===== src/rtl/sram_arb_pkg.sv =====
// Shared types and helpers for the two-master SRAM port-A arbiter.
package sram_arb_pkg;

    typedef enum logic {
        OWN_M0 = 1'b0,
        OWN_M1 = 1'b1
    } owner_e;

    typedef struct packed {
        logic   valid;
        owner_e owner;
        logic   is_read;
        logic   err;
    } pend_t;

    // Number of byte-offset bits below the word index.
    function automatic int align_off(input int datawidth);
        return $clog2(datawidth / 8);
    endfunction

endpackage


===== src/rtl/rr_arb2.sv =====
// Two-way round-robin picker; rr_last remembers who was served most recently.
module rr_arb2
    import sram_arb_pkg::*;
(
    input  logic       clk,
    input  logic       rst_n,
    input  logic [1:0] req,
    input  logic       advance,
    output logic [1:0] gnt
);

    owner_e rr_last;

    // NOTE: every output of a combinational block gets a default first so no latch is inferred.
    always_comb begin
        gnt = 2'b00;
        case (req)
            2'b01:   gnt = 2'b01;
            2'b10:   gnt = 2'b10;
            2'b11:   gnt = (rr_last == OWN_M0) ? 2'b10 : 2'b01;
            default: gnt = 2'b00;
        endcase
    end

    // NOTE: state registers use non-blocking assignments only.
    // rr_last resets to m1 so m0 wins the first tie.
    always_ff @(posedge clk or negedge rst_n) begin
        if (!rst_n) begin
            rr_last <= OWN_M1;
        end else if (advance && (gnt != 2'b00)) begin
            rr_last <= gnt[1] ? OWN_M1 : OWN_M0;
        end
    end

endmodule


===== src/rtl/sram_port_arbiter.sv =====
// Shares SRAM port A between instruction fetch (m0) and loader/debug (m1):
// round-robin grant, byte-to-word translation, range check, response routing.
module sram_port_arbiter
    import sram_arb_pkg::*;
#(
    parameter int          DATAWIDTH = 32,
    parameter int          ADDRWIDTH = 12,
    parameter logic [31:0] BASE_ADDR = 32'h0
) (
    input  logic                   clk,
    input  logic                   rst_n,
    input  logic                   m0_req,
    output logic                   m0_gnt,
    input  logic [31:0]            m0_addr,
    input  logic                   m0_we,
    input  logic [DATAWIDTH/8-1:0] m0_be,
    input  logic [DATAWIDTH-1:0]   m0_wdata,
    output logic                   m0_rvalid,
    output logic [DATAWIDTH-1:0]   m0_rdata,
    output logic                   m0_err,
    input  logic                   m1_req,
    output logic                   m1_gnt,
    input  logic [31:0]            m1_addr,
    input  logic                   m1_we,
    input  logic [DATAWIDTH/8-1:0] m1_be,
    input  logic [DATAWIDTH-1:0]   m1_wdata,
    output logic                   m1_rvalid,
    output logic [DATAWIDTH-1:0]   m1_rdata,
    output logic                   m1_err,
    output logic [ADDRWIDTH-1:0]   sram_addr,
    output logic                   sram_we,
    output logic [DATAWIDTH/8-1:0] sram_be,
    output logic [DATAWIDTH-1:0]   sram_d,
    input  logic [DATAWIDTH-1:0]   sram_q
);

    localparam int          AL    = align_off(DATAWIDTH);
    localparam int          ABITS = ADDRWIDTH + AL;
    localparam logic [32:0] LIMIT = 33'd1 << ABITS;

    logic [1:0]           gnt;
    logic                 any_gnt;
    logic [31:0]          addr_mux;
    logic                 we_mux;
    logic [31:0]          off;
    logic                 oor;
    logic [ADDRWIDTH-1:0] addr_hold;
    logic [DATAWIDTH-1:0] resp_data;
    pend_t                pend_q;

    rr_arb2 u_rr_arb2 (
        .clk     (clk),
        .rst_n   (rst_n),
        .req     ({m1_req, m0_req}),
        .advance (m0_req | m1_req),
        .gnt     (gnt)
    );

    assign m0_gnt  = gnt[0];
    assign m1_gnt  = gnt[1];
    assign any_gnt = |gnt;

    assign addr_mux = gnt[1] ? m1_addr : m0_addr;
    assign we_mux   = gnt[1] ? m1_we   : m0_we;
    assign sram_be  = gnt[1] ? m1_be   : m0_be;
    assign sram_d   = gnt[1] ? m1_wdata : m0_wdata;

    // Addresses below BASE_ADDR wrap to huge offsets and fail the same check.
    assign off = addr_mux - BASE_ADDR;
    assign oor = ({1'b0, off} >= LIMIT);

    assign sram_addr = any_gnt ? off[ABITS-1:AL] : addr_hold;
    assign sram_we   = any_gnt & we_mux & ~oor;

    always_ff @(posedge clk or negedge rst_n) begin
        if (!rst_n) begin
            addr_hold <= '0;
            pend_q    <= '0;
        end else begin
            if (any_gnt) begin
                addr_hold <= off[ABITS-1:AL];
            end
            pend_q.valid   <= any_gnt;
            pend_q.owner   <= gnt[1] ? OWN_M1 : OWN_M0;
            pend_q.is_read <= ~we_mux;
            pend_q.err     <= oor;
        end
    end

    // Writes and errored accesses return zero data.
    assign resp_data = (pend_q.is_read && !pend_q.err) ? sram_q : '0;

    assign m0_rvalid = pend_q.valid && (pend_q.owner == OWN_M0);
    assign m1_rvalid = pend_q.valid && (pend_q.owner == OWN_M1);
    assign m0_rdata  = m0_rvalid ? resp_data : '0;
    assign m1_rdata  = m1_rvalid ? resp_data : '0;
    assign m0_err    = m0_rvalid && pend_q.err;
    assign m1_err    = m1_rvalid && pend_q.err;

endmodule


===== config.mk =====
export PLATFORM = asap7
export DESIGN_NAME = sram_port_arbiter
export DESIGN_NICKNAME = d
export VERILOG_FILES = /design/src/rtl/sram_arb_pkg.sv /design/src/rtl/rr_arb2.sv /design/src/rtl/sram_port_arbiter.sv
export SDC_FILE = /design/constraint.sdc
export NUM_CORES = 1
export LEC_CHECK = 0
export BUFFER_PORTS_ARGS = -buffer_cell BUFx2_ASAP7_75t_R
export CORE_ASPECT_RATIO = 1.25
export CORE_MARGIN = 1
export CORE_UTILIZATION = 30
export CORNER = TC
export DETAILED_ROUTE_END_ITERATION = 12
export GPL_TIMING_DRIVEN = 0
export PLACE_DENSITY = 0.8
export SYNTH_ARGS = -nofsm -noshare
export SYNTH_HDL_FRONTEND = slang
export SYNTH_SLANG_ARGS = --single-unit
export TNS_END_PERCENT = 5

===== constraint.sdc =====
# times in ps, capacitances in fF
create_clock -name clk -period 202 [get_ports clk]
set_input_delay 20.2 -clock clk [delete_from_list [all_inputs] [get_ports clk]]
set_output_delay 20.2 -clock clk [all_outputs]
set_load 2 [all_outputs]

==> results.cfg, run 1 <==
[run_status]
status = finished, violations left
violations = setup timing

[synthesis]
synthDistinctLibCells = 21
synthCells = 232
synth_async_sr_flop_share_pct = 100
ys_ff_latch = 17
ys.flop_type = DFFASRHQNx1
avgSynthCellArea_sq_um = 0.111
synth_area_sq_um = 25.7
ys_seq_area_share_pct = 25.0
yosys_warnings = 1

[setup_path]
endpoint_kind = output port
crit_type = register to output port
rr_endpoint = addr_hold[10]
worst_setup_path_start_kind = register
rr_worst_depth = 6
crit_arrival_ps = 266
path_cells = OAI21x1 -> INVx2 -> BUFx6f -> BUFx12f -> AO221x1 -> BUFx3
worst-path-stages = 6
crit_required_ps = 182
critPathSlowestCell = DFFASRHQNx1
cp_max_fo = 11
r2r_start = u_rr_arb2.rr_last
cp_top_family = buffers and inverters
r2r_slack_ps = -24
path_buf_inv = 4
cpPeakStageDelay_ps = 70
crit_start = u_rr_arb2.rr_last

[floorplanning]
die_w_um = 10.3
num_rows = 38
core-area_sq_um = 84.2
die_y_um = 12.4
boundaryPins = 293
die-area_sq_um = 127
start_util_pct = 30.6

[routing]
vias = 3590
wl_um = 1230
drt_iter0_markers = 72
drc = 0
wire_per_inst_um = 1.90
via_per_inst = 5.54
drt_pre_antenna_iters = 2
final_antenna_net_count = 0

[clock_network]
worstSkewPairLatency_ps = 44
cts_sinks = 17
clock-root-buffer = BUFx2
clk_path_buf_depth = 2
clk_pin_slew_worst_paths_ps = 31
cts_buffers = 3
cts_tree = done
h-tree-depth = 1

[layout]
num_antenna_cells = 0
instances_no_fill = 648
mostFrequentLayoutCells = 235 x BUFx2, 102 x AND2x2, 58 x BUFx3
design_area_sq_um = 57.1
final_layout_size_suffix_gt1_share_pct = 78.8
nets = 747
final_common_cell = BUFx2
area_growth_pct = 122

[place]
dp.cells = 611
dp_hpwl_um = 1050
place_congestion = 0.629
dpl_cell_area_sq_um = 50.0
io_buffers = 287

[global_route]
grt.overflow.total = 0
grt_pass1_vias = 3801
track_usage_pct = 11.3
grt_max_degree = 17
grt_pass1_wl_um = 1880

[pwr]
p_int_mw = 0.267
power.clock.fraction_pct = 17.0
p_leak_nw = 66.1
switchingPower_mw = 0.135
p_seq_share_pct = 24.8
peakVddDrop_v = 0.00370
combinationalPowerShare_pct = 58.2
powerDensity_mw_per_mm2 = 7040
switching_share_pct = 33.6

[sta]
clock_skew_ps = 3.31
slew_headroom_pct = 77.7
fin_crit_ps = 286
worstMarginPinSlew_ps = 71.3
rsz0062_at_grt = true
drv_slew = 0
fmax_ghz = 3.50
hold_viol = 0
setup_viol_count_final = 128
post-route-period-util_pct = 142
finalWorstSetupSlack_ps = -83.9

[worst_hold_path]
hp-class = input port to async pin

[job]
cap_violations = 0
logic make-up (layout without fill, tap and decap cells):
family	Yosys count	after routing	share of synthesized area [%]
AOI/OAI and AO/OA	55	55	22.2
DFF	17	17	25.0
and+or+nand+nor	134	134	46.1
other	1	17	0.170
buffers and inverters	25	349	6.51
per-stage QoR:
| stage | utilization, % | setup slack (ps) | hold slack, ps | setup TNS [ps] | power, mW |
|---|---|---|---|---|---|
| 2_1_floorplan | - | -12.1 | -6.47 | -983 | 0.203 |
| 3_3_place_gp | 59.3 | -50.7 | 31.7 | -3926 | 0.308 |
| 3_5_place_dp | 59.3 | -51.0 | 31.8 | -4131 | 0.309 |
| 4_1_cts | 64.9 | -85.3 | 0.00351 | -8605 | 0.398 |
| 5_1_grt | 67.8 | -97.2 | 5.00 | -9520 | 0.417 |
| 6_report | 67.8 | -83.9 | 6.38 | -8219 | 0.402 |
tightest hold or removal path, cell delays in order:
cell,delay (ps)
BUFx2,13
BUFx2,16
BUFx2,16
BUFx2,19
power by group through the flow:
stage          Clock [mW]  Sequential (mW)  Combinational [mW]
3_3_place_gp            0            0.102               0.205
5_1_grt            0.0722            0.100               0.245
6_report           0.0684           0.0996               0.234
2_1_floorplan           0            0.102               0.101
4_1_cts            0.0690           0.0995               0.229
3_5_place_dp            0            0.103               0.207
repair_timing:
| action | CTS | global route |
|---|---|---|
| setup buffers | 7 | 3 |
| endpoints found under the setup margin | 131 | 131 |
| hold buffers | 21 | 1 |
| pin swaps | 11 | 5 |
| resized for setup | 80 | 63 |
| hold endpoints to repair | 27 | 1 |
| gates cloned | 1 | 0 |
state kept, by name (all words and copies together), names as in the netlist:
name / flops
addr_hold: 12
pend_q: 4
u_rr_arb2.rr_last: 1
how the worst max path moves through the flow:
stage | end | slack, ps
finish | sram_addr[10] | -84
global route | sram_addr[10] | -97
CTS | sram_we | -85
detailed placement | sram_addr[5] | -51
global placement | sram_we | -51
floorplan | sram_d[10] | -12
layer usage:
metal | share of wire [%] | wire [um] | vias up | track usage, %
M4 | 19 | 229 | 102 | 9.30
M1 | - | - | 1439 | -
M3 | 41 | 503 | 381 | 21.3
M7 | 0 | 0 | - | 0
M2 | 32 | 397 | 1668 | 20.3
M6 | 0 | 0 | 0 | 0
M5 | 8.0 | 98 | 0 | 5.01
cells in the mapped netlist (2+ instances only):
cell / number / area share [%]
AO221x1: 11 / 6.2
NOR2x1: 13 / 4.4
AO21x1: 38 / 13
DFFASRHQNx1: 17 / 25
BUFx2: 15 / 4.2
OR5x1: 2 / 0.91
OR3x1: 5 / 1.7
AND2x2: 103 / 35
AND3x1: 3 / 1.0
BUFx3: 2 / 0.68
INVx1: 7 / 1.2
OR4x1: 6 / 2.4
OAI21x1: 2 / 0.91
layout make-up:
cell class              instances  area, sq um
fillers                       398         27.1
repair buffers                320         26.9
multi-input cells             189         17.9
flip-flops and latches         17         6.44
well taps                      76         2.22
plain buffers                  18         2.20
tie cells                      17        0.744
clock buffers                   4        0.423
inverters                       7        0.321
Note: power is estimated with default switching activity, not from simulation.
==> inputs of run 2 (changes only) <==
PLACE_DENSITY = default   (was 0.8)
PLACE_DENSITY_LB_ADDON = 0.3   (was default)
==> run 2 against run 1 <==
  * The flow still finishes with violations (setup timing)
  * Non-clock buffer count down 3
  * Die area unchanged
  * Critical path depth unchanged
  * Maximum frequency down 0.42%
  * Design area down 0.79%
  * Via count up 2.8%
  * Sequential power about the same
  * Combinational power about the same
  * Total power down 5.1%
  * Clock-buffer cell count unchanged
  * Sequential cell count unchanged
==> results.cfg, run 2 (synthesized netlist as in run 1, its figures left out) <==
[setup_path]
rr_worst_depth = 6
path_buf_inv = 4
endpoint_kind = output port
cp_max_fo = 11
cp_top_family = buffers and inverters
critPathSlowestCell = DFFASRHQNx1
crit_required_ps = 182
crit_type = register to output port
crit_start = u_rr_arb2.rr_last
r2r_slack_ps = -29
r2r_start = u_rr_arb2.rr_last
worst-path-stages = 6
crit_arrival_ps = 267
rr_endpoint = addr_hold[7]
cpPeakStageDelay_ps = 72
path_cells = OAI21x1 -> INVx2 -> BUFx6f -> BUFx12f -> AO221x1 -> BUFx3
critPathCapture = sram_addr[7]
worst_setup_path_start_kind = register

[pwr]
p_int_mw = 0.248
p_leak_nw = 65.4
combinationalPowerShare_pct = 60.6
power.clock.fraction_pct = 13.3
switching_share_pct = 34.9
p_seq_share_pct = 26.1
fin_total_pwr_mw = 0.381
switchingPower_mw = 0.133
peakVddDrop_v = 0.00338
powerDensity_mw_per_mm2 = 6730

[layout]
area_growth_pct = 120
nFillCells = 406
largestRegisters = addr_hold x12, pend_q x4, u_rr_arb2.rr_last x1
instances_no_fill = 645
nets = 744
final_core_util_pct = 67.3
largest_reg_flops = 12
design_area_sq_um = 56.7
final_layout_size_suffix_gt1_share_pct = 78.6
mostFrequentLayoutCells = 234 x BUFx2, 102 x AND2x2, 57 x BUFx3
num_antenna_cells = 0
regMostFlops = addr_hold
final_common_cell = BUFx2

[floorplanning]
die_w_um = 10.3
start_util_pct = 30.6
core-area_sq_um = 84.2
die-area_sq_um = 127
die_y_um = 12.4
num_rows = 38
boundaryPins = 293

[sta]
drv_slew = 0
setup_viol_count_final = 130
finalWorstSetupSlack_ps = -85.1
slew_headroom_pct = 78.1
worstMarginPinSlew_ps = 70.0
fin_crit_ps = 287
post-route-period-util_pct = 142
fmax_ghz = 3.48
hold_viol = 0
holdWs_ps = 0.455
rsz0062_at_grt = true
clock_skew_ps = 3.82
tns_ps = -8347

[run_status]
violations = setup timing
status = finished, violations left

[clock_network]
cts_buffers = 3
clk_pin_slew_worst_paths_ps = 30
clock-root-buffer = BUFx2
worstSkewPairLatency_ps = 44
cts_sinks = 17
cts_tree = done
h-tree-depth = 1
clk_path_buf_depth = 2

[routing]
drc = 0
final_antenna_net_count = 0
drt_iter0_markers = 79
vias = 3692
via_per_inst = 5.72
wire_per_inst_um = 1.94
wl_um = 1250
drt_pre_antenna_iters = 3

[place]
dpl_cell_area_sq_um = 50.0
dp_hpwl_um = 1040
dp.cells = 611
pre_cts_ws_ps = -52.0
io_buffers = 287
place_congestion = 0.591

[global_route]
grt_pass1_wl_um = 1870
track_usage_pct = 11.4
grt_pass1_vias = 3837
grt.overflow.total = 0
grt_max_degree = 17

[job]
cap_violations = 0

[worst_hold_path]
hp-class = input port to register
[run 2: how the worst min path moves through the flow]
| stage | depth (start not counted) | to | startpoint |
|---|---|---|---|
| after floorplan | 0 | u_rr_arb2.rr_last | rst_n |
| after global placement | 1 | addr_hold[10] | rst_n |
| after detailed placement | 1 | addr_hold[10] | rst_n |
| after CTS | 3 | pend_q[1] | m0_we |
| after global routing | 3 | pend_q[1] | m0_we |
| final | 3 | pend_q[1] | m0_we |
[run 2: final cells by class]
class                           instances  area (sq um)  share of cell area [%]
Inverter                                7         0.321                   0.566
Sequential cell                        17          6.44                    11.4
Buffer                                 18          2.17                    3.83
Multi-Input combinational cell        189          17.9                    31.5
Clock buffer                            4         0.292                   0.514
Timing Repair Buffer                  317          26.6                    47.0
Tie cell                               17         0.744                    1.31
Tap cell                               76          2.22                    3.91
[run 2: worst min-delay path, delay by kind of cell]
kind            cells  cell delay (ps)
compound gates      1               11
buf+inv             2               31
[run 2: power groups by stage]
| stage | sequential [mW] | clock (mW) | combinational, mW |
|---|---|---|---|
| 2_1_floorplan | 0.102 | 0 | 0.101 |
| 3_3_place_gp | 0.102 | 0 | 0.206 |
| 3_5_place_dp | 0.103 | 0 | 0.207 |
| 4_1_cts | 0.0995 | 0.0504 | 0.227 |
| 5_1_grt | 0.100 | 0.0543 | 0.241 |
| 6_report | 0.0995 | 0.0509 | 0.231 |
[run 2: routing by layer]
| layer | wire (um) | global-route usage, % | share of wire [%] |
|---|---|---|---|
| M5 | 107 | 5.51 | 8.6 |
| M3 | 524 | 21.2 | 42 |
| M7 | 0 | 0 | 0 |
| M4 | 220 | 7.96 | 18 |
| M6 | 0 | 0 | 0 |
| M2 | 398 | 21.5 | 32 |
[run 2: what timing repair did]
| action | CTS | global route |
|---|---|---|
| hold endpoints to repair | 28 | 6 |
| setup buffers | 7 | 1 |
| resized for setup | 83 | 59 |
| hold buffers | 15 | 6 |
| gates cloned | 1 | 0 |
| pin swaps | 10 | 5 |
| setup endpoints to repair | 130 | 131 |
==> inputs of run 3 (changes only) <==
CORE_MARGIN = 3   (was 1)
==> run 3 against run 2 <==
  * The run still ends with setup timing unresolved
  * Combinational power about the same
  * First-iteration DRC count is 1.3% higher
  * Sequential cell count stayed put
  * Total power grew 0.57%
  * Setup slack better by 4.2 ps
  * Critical path depth unchanged
  * Die area rose by 84%
  * Non-clock buffer count decreased by 3
  * Sequential power is essentially flat
  * Critical path type unchanged
  * Highest routed layer unchanged
==> results.cfg, run 3 (synthesized netlist as in run 1, its figures left out) <==
[layout]
final_common_cell = BUFx2
largestRegisters = addr_hold x12, pend_q x4, u_rr_arb2.rr_last x1
mostFrequentLayoutCells = 236 x BUFx2, 101 x AND2x2, 61 x BUFx6f
largest_reg_flops = 12
num_antenna_cells = 0
area_growth_pct = 123
nFillCells = 403
regMostFlops = addr_hold
final_layout_size_suffix_gt1_share_pct = 78.6
final_core_util_pct = 69.5
nets = 741

[sta]
fmax_ghz = 3.53
fin_crit_ps = 283
hold_viol = 0
setup_viol_count_final = 124
post-route-period-util_pct = 140
rsz0062_at_grt = true
worstMarginPinSlew_ps = 69.1
clock_skew_ps = 2.69
slew_headroom_pct = 78.4
holdWs_ps = 0.0760
finalWorstSetupSlack_ps = -80.9
drv_slew = 0

[clock_network]
clk_path_buf_depth = 2
h-tree-depth = 1
worstSkewPairLatency_ps = 44
cts_buffers = 3
cts_sinks = 17
clk_pin_slew_worst_paths_ps = 29
cts_tree = done
clock-root-buffer = BUFx2

[global_route]
busiest_layer = M2
m4_usage_pct = 11.9
grt_pass1_vias = 3708
grt_use_m3_pct = 12.2
track_usage_pct = 8.82
grt_max_degree = 17
grt.overflow.total = 0
grt_pass1_wl_um = 2480
use_m2_pct = 13.6

[place]
place_congestion = 0.559
io_buffers = 287
dp_hpwl_um = 1640

[floorplanning]
core-area_sq_um = 82.5
die-area_sq_um = 234
start_util_pct = 31.2
num_rows = 37
die_y_um = 16.4
boundaryPins = 293
die_w_um = 14.3

[routing]
via_per_inst = 5.78
final_antenna_net_count = 0
drc = 0
drt_pre_antenna_iters = 4
wire_per_inst_um = 2.89
drt_iter0_markers = 80
vias = 3699
wl_um = 1850

[setup_path]
critPathSlowestCell = DFFASRHQNx1
path_buf_inv = 4
cpPeakStageDelay_ps = 68
crit_type = register to output port
worst_setup_path_start_kind = register
crit_arrival_ps = 263
endpoint_kind = output port
cp_max_fo = 11
path_cells = OAI21x1 -> INVx2 -> BUFx6f -> BUFx12f -> AO221x1 -> BUFx3
crit_required_ps = 182
cp_top_family = buffers and inverters

[pwr]
p_leak_nw = 68.2
fin_total_pwr_mw = 0.384
powerDensity_mw_per_mm2 = 6690
peakVddDrop_v = 0.00326

[worst_hold_path]
hp-class = input port to register

[run_status]
status = finished, violations left
violations = setup timing

[job]
cap_violations = 0
## run 3: changes by cell type in the layout (fill, tap and decap cells not counted), sizes merged
cell	delta
BUF	-3
## run 3: final timing paths
check,slack [ps],from,endpoint,depth (start not counted)
min in group asynchronous,9,rst_n,u_rr_arb2.rr_last,4
min reg2reg,77,addr_hold[0],addr_hold[0],2
min,0.08,m0_addr[2],addr_hold[0],2
max in group asynchronous,132,rst_n,addr_hold[0],5
max reg2reg,-33,u_rr_arb2.rr_last,addr_hold[2],7
max,-81,u_rr_arb2.rr_last,sram_addr[4],6
## run 3: stage by stage
step	setup slack (ps)	cells	area (sq um)	setup TNS, ps
4_1_cts	-79.7	635	55.1	-7939
5_1_grt	-90.7	640	57.4	-8979
3_3_place_gp	-50.8	609	49.9	-3939
3_5_place_dp	-53.9	609	49.9	-4164
2_1_floorplan	-12.1	248	26.8	-983
6_report	-80.9	640	57.4	-7808
## run 3: worst reg2reg max path, stage by stage, from the launching register on
cell and delay [ps]:
DFFASRHQNx1 68, BUFx3 28, NAND2x2 15, AND2x4 23, BUFx6f 20, AO221x1 33
BUFx3 20, BUFx3 15
## run 3: final cells by class
type	count	area [sq um]	share of cell area, %
Timing Repair Buffer	314	27.2	47.4
Multi-Input combinational cell	189	18.0	31.4
Sequential cell	17	6.44	11.2
Buffer	18	2.20	3.84
Tap cell	74	2.16	3.76
Tie cell	17	0.744	1.30
Inverter	7	0.321	0.559
Clock buffer	4	0.292	0.508
## run 3: report_power, final
group,switching (mW),internal [mW],leakage (nW)
clock,0.0309,0.0202,0.273
sequential,0.00562,0.0936,3.02
combinational,0.0996,0.134,64.9
## run 3: layer usage
metal | wire length, um | up-vias
M5 | 262 | 0
M6 | 0 | 0
M7 | 0 | -
M4 | 487 | 104
M1 | - | 1427
M2 | 514 | 1780
M3 | 586 | 388
## run 3: repair_timing
action / in CTS / in global routing
setup buffers: 4 / 2
resized for setup: 99 / 58
pin swaps: 6 / 4
gates cloned: 1 / 0
endpoints found under the hold margin: 29 / 3
hold buffers: 17 / 3
endpoints found under the setup margin: 130 / 127
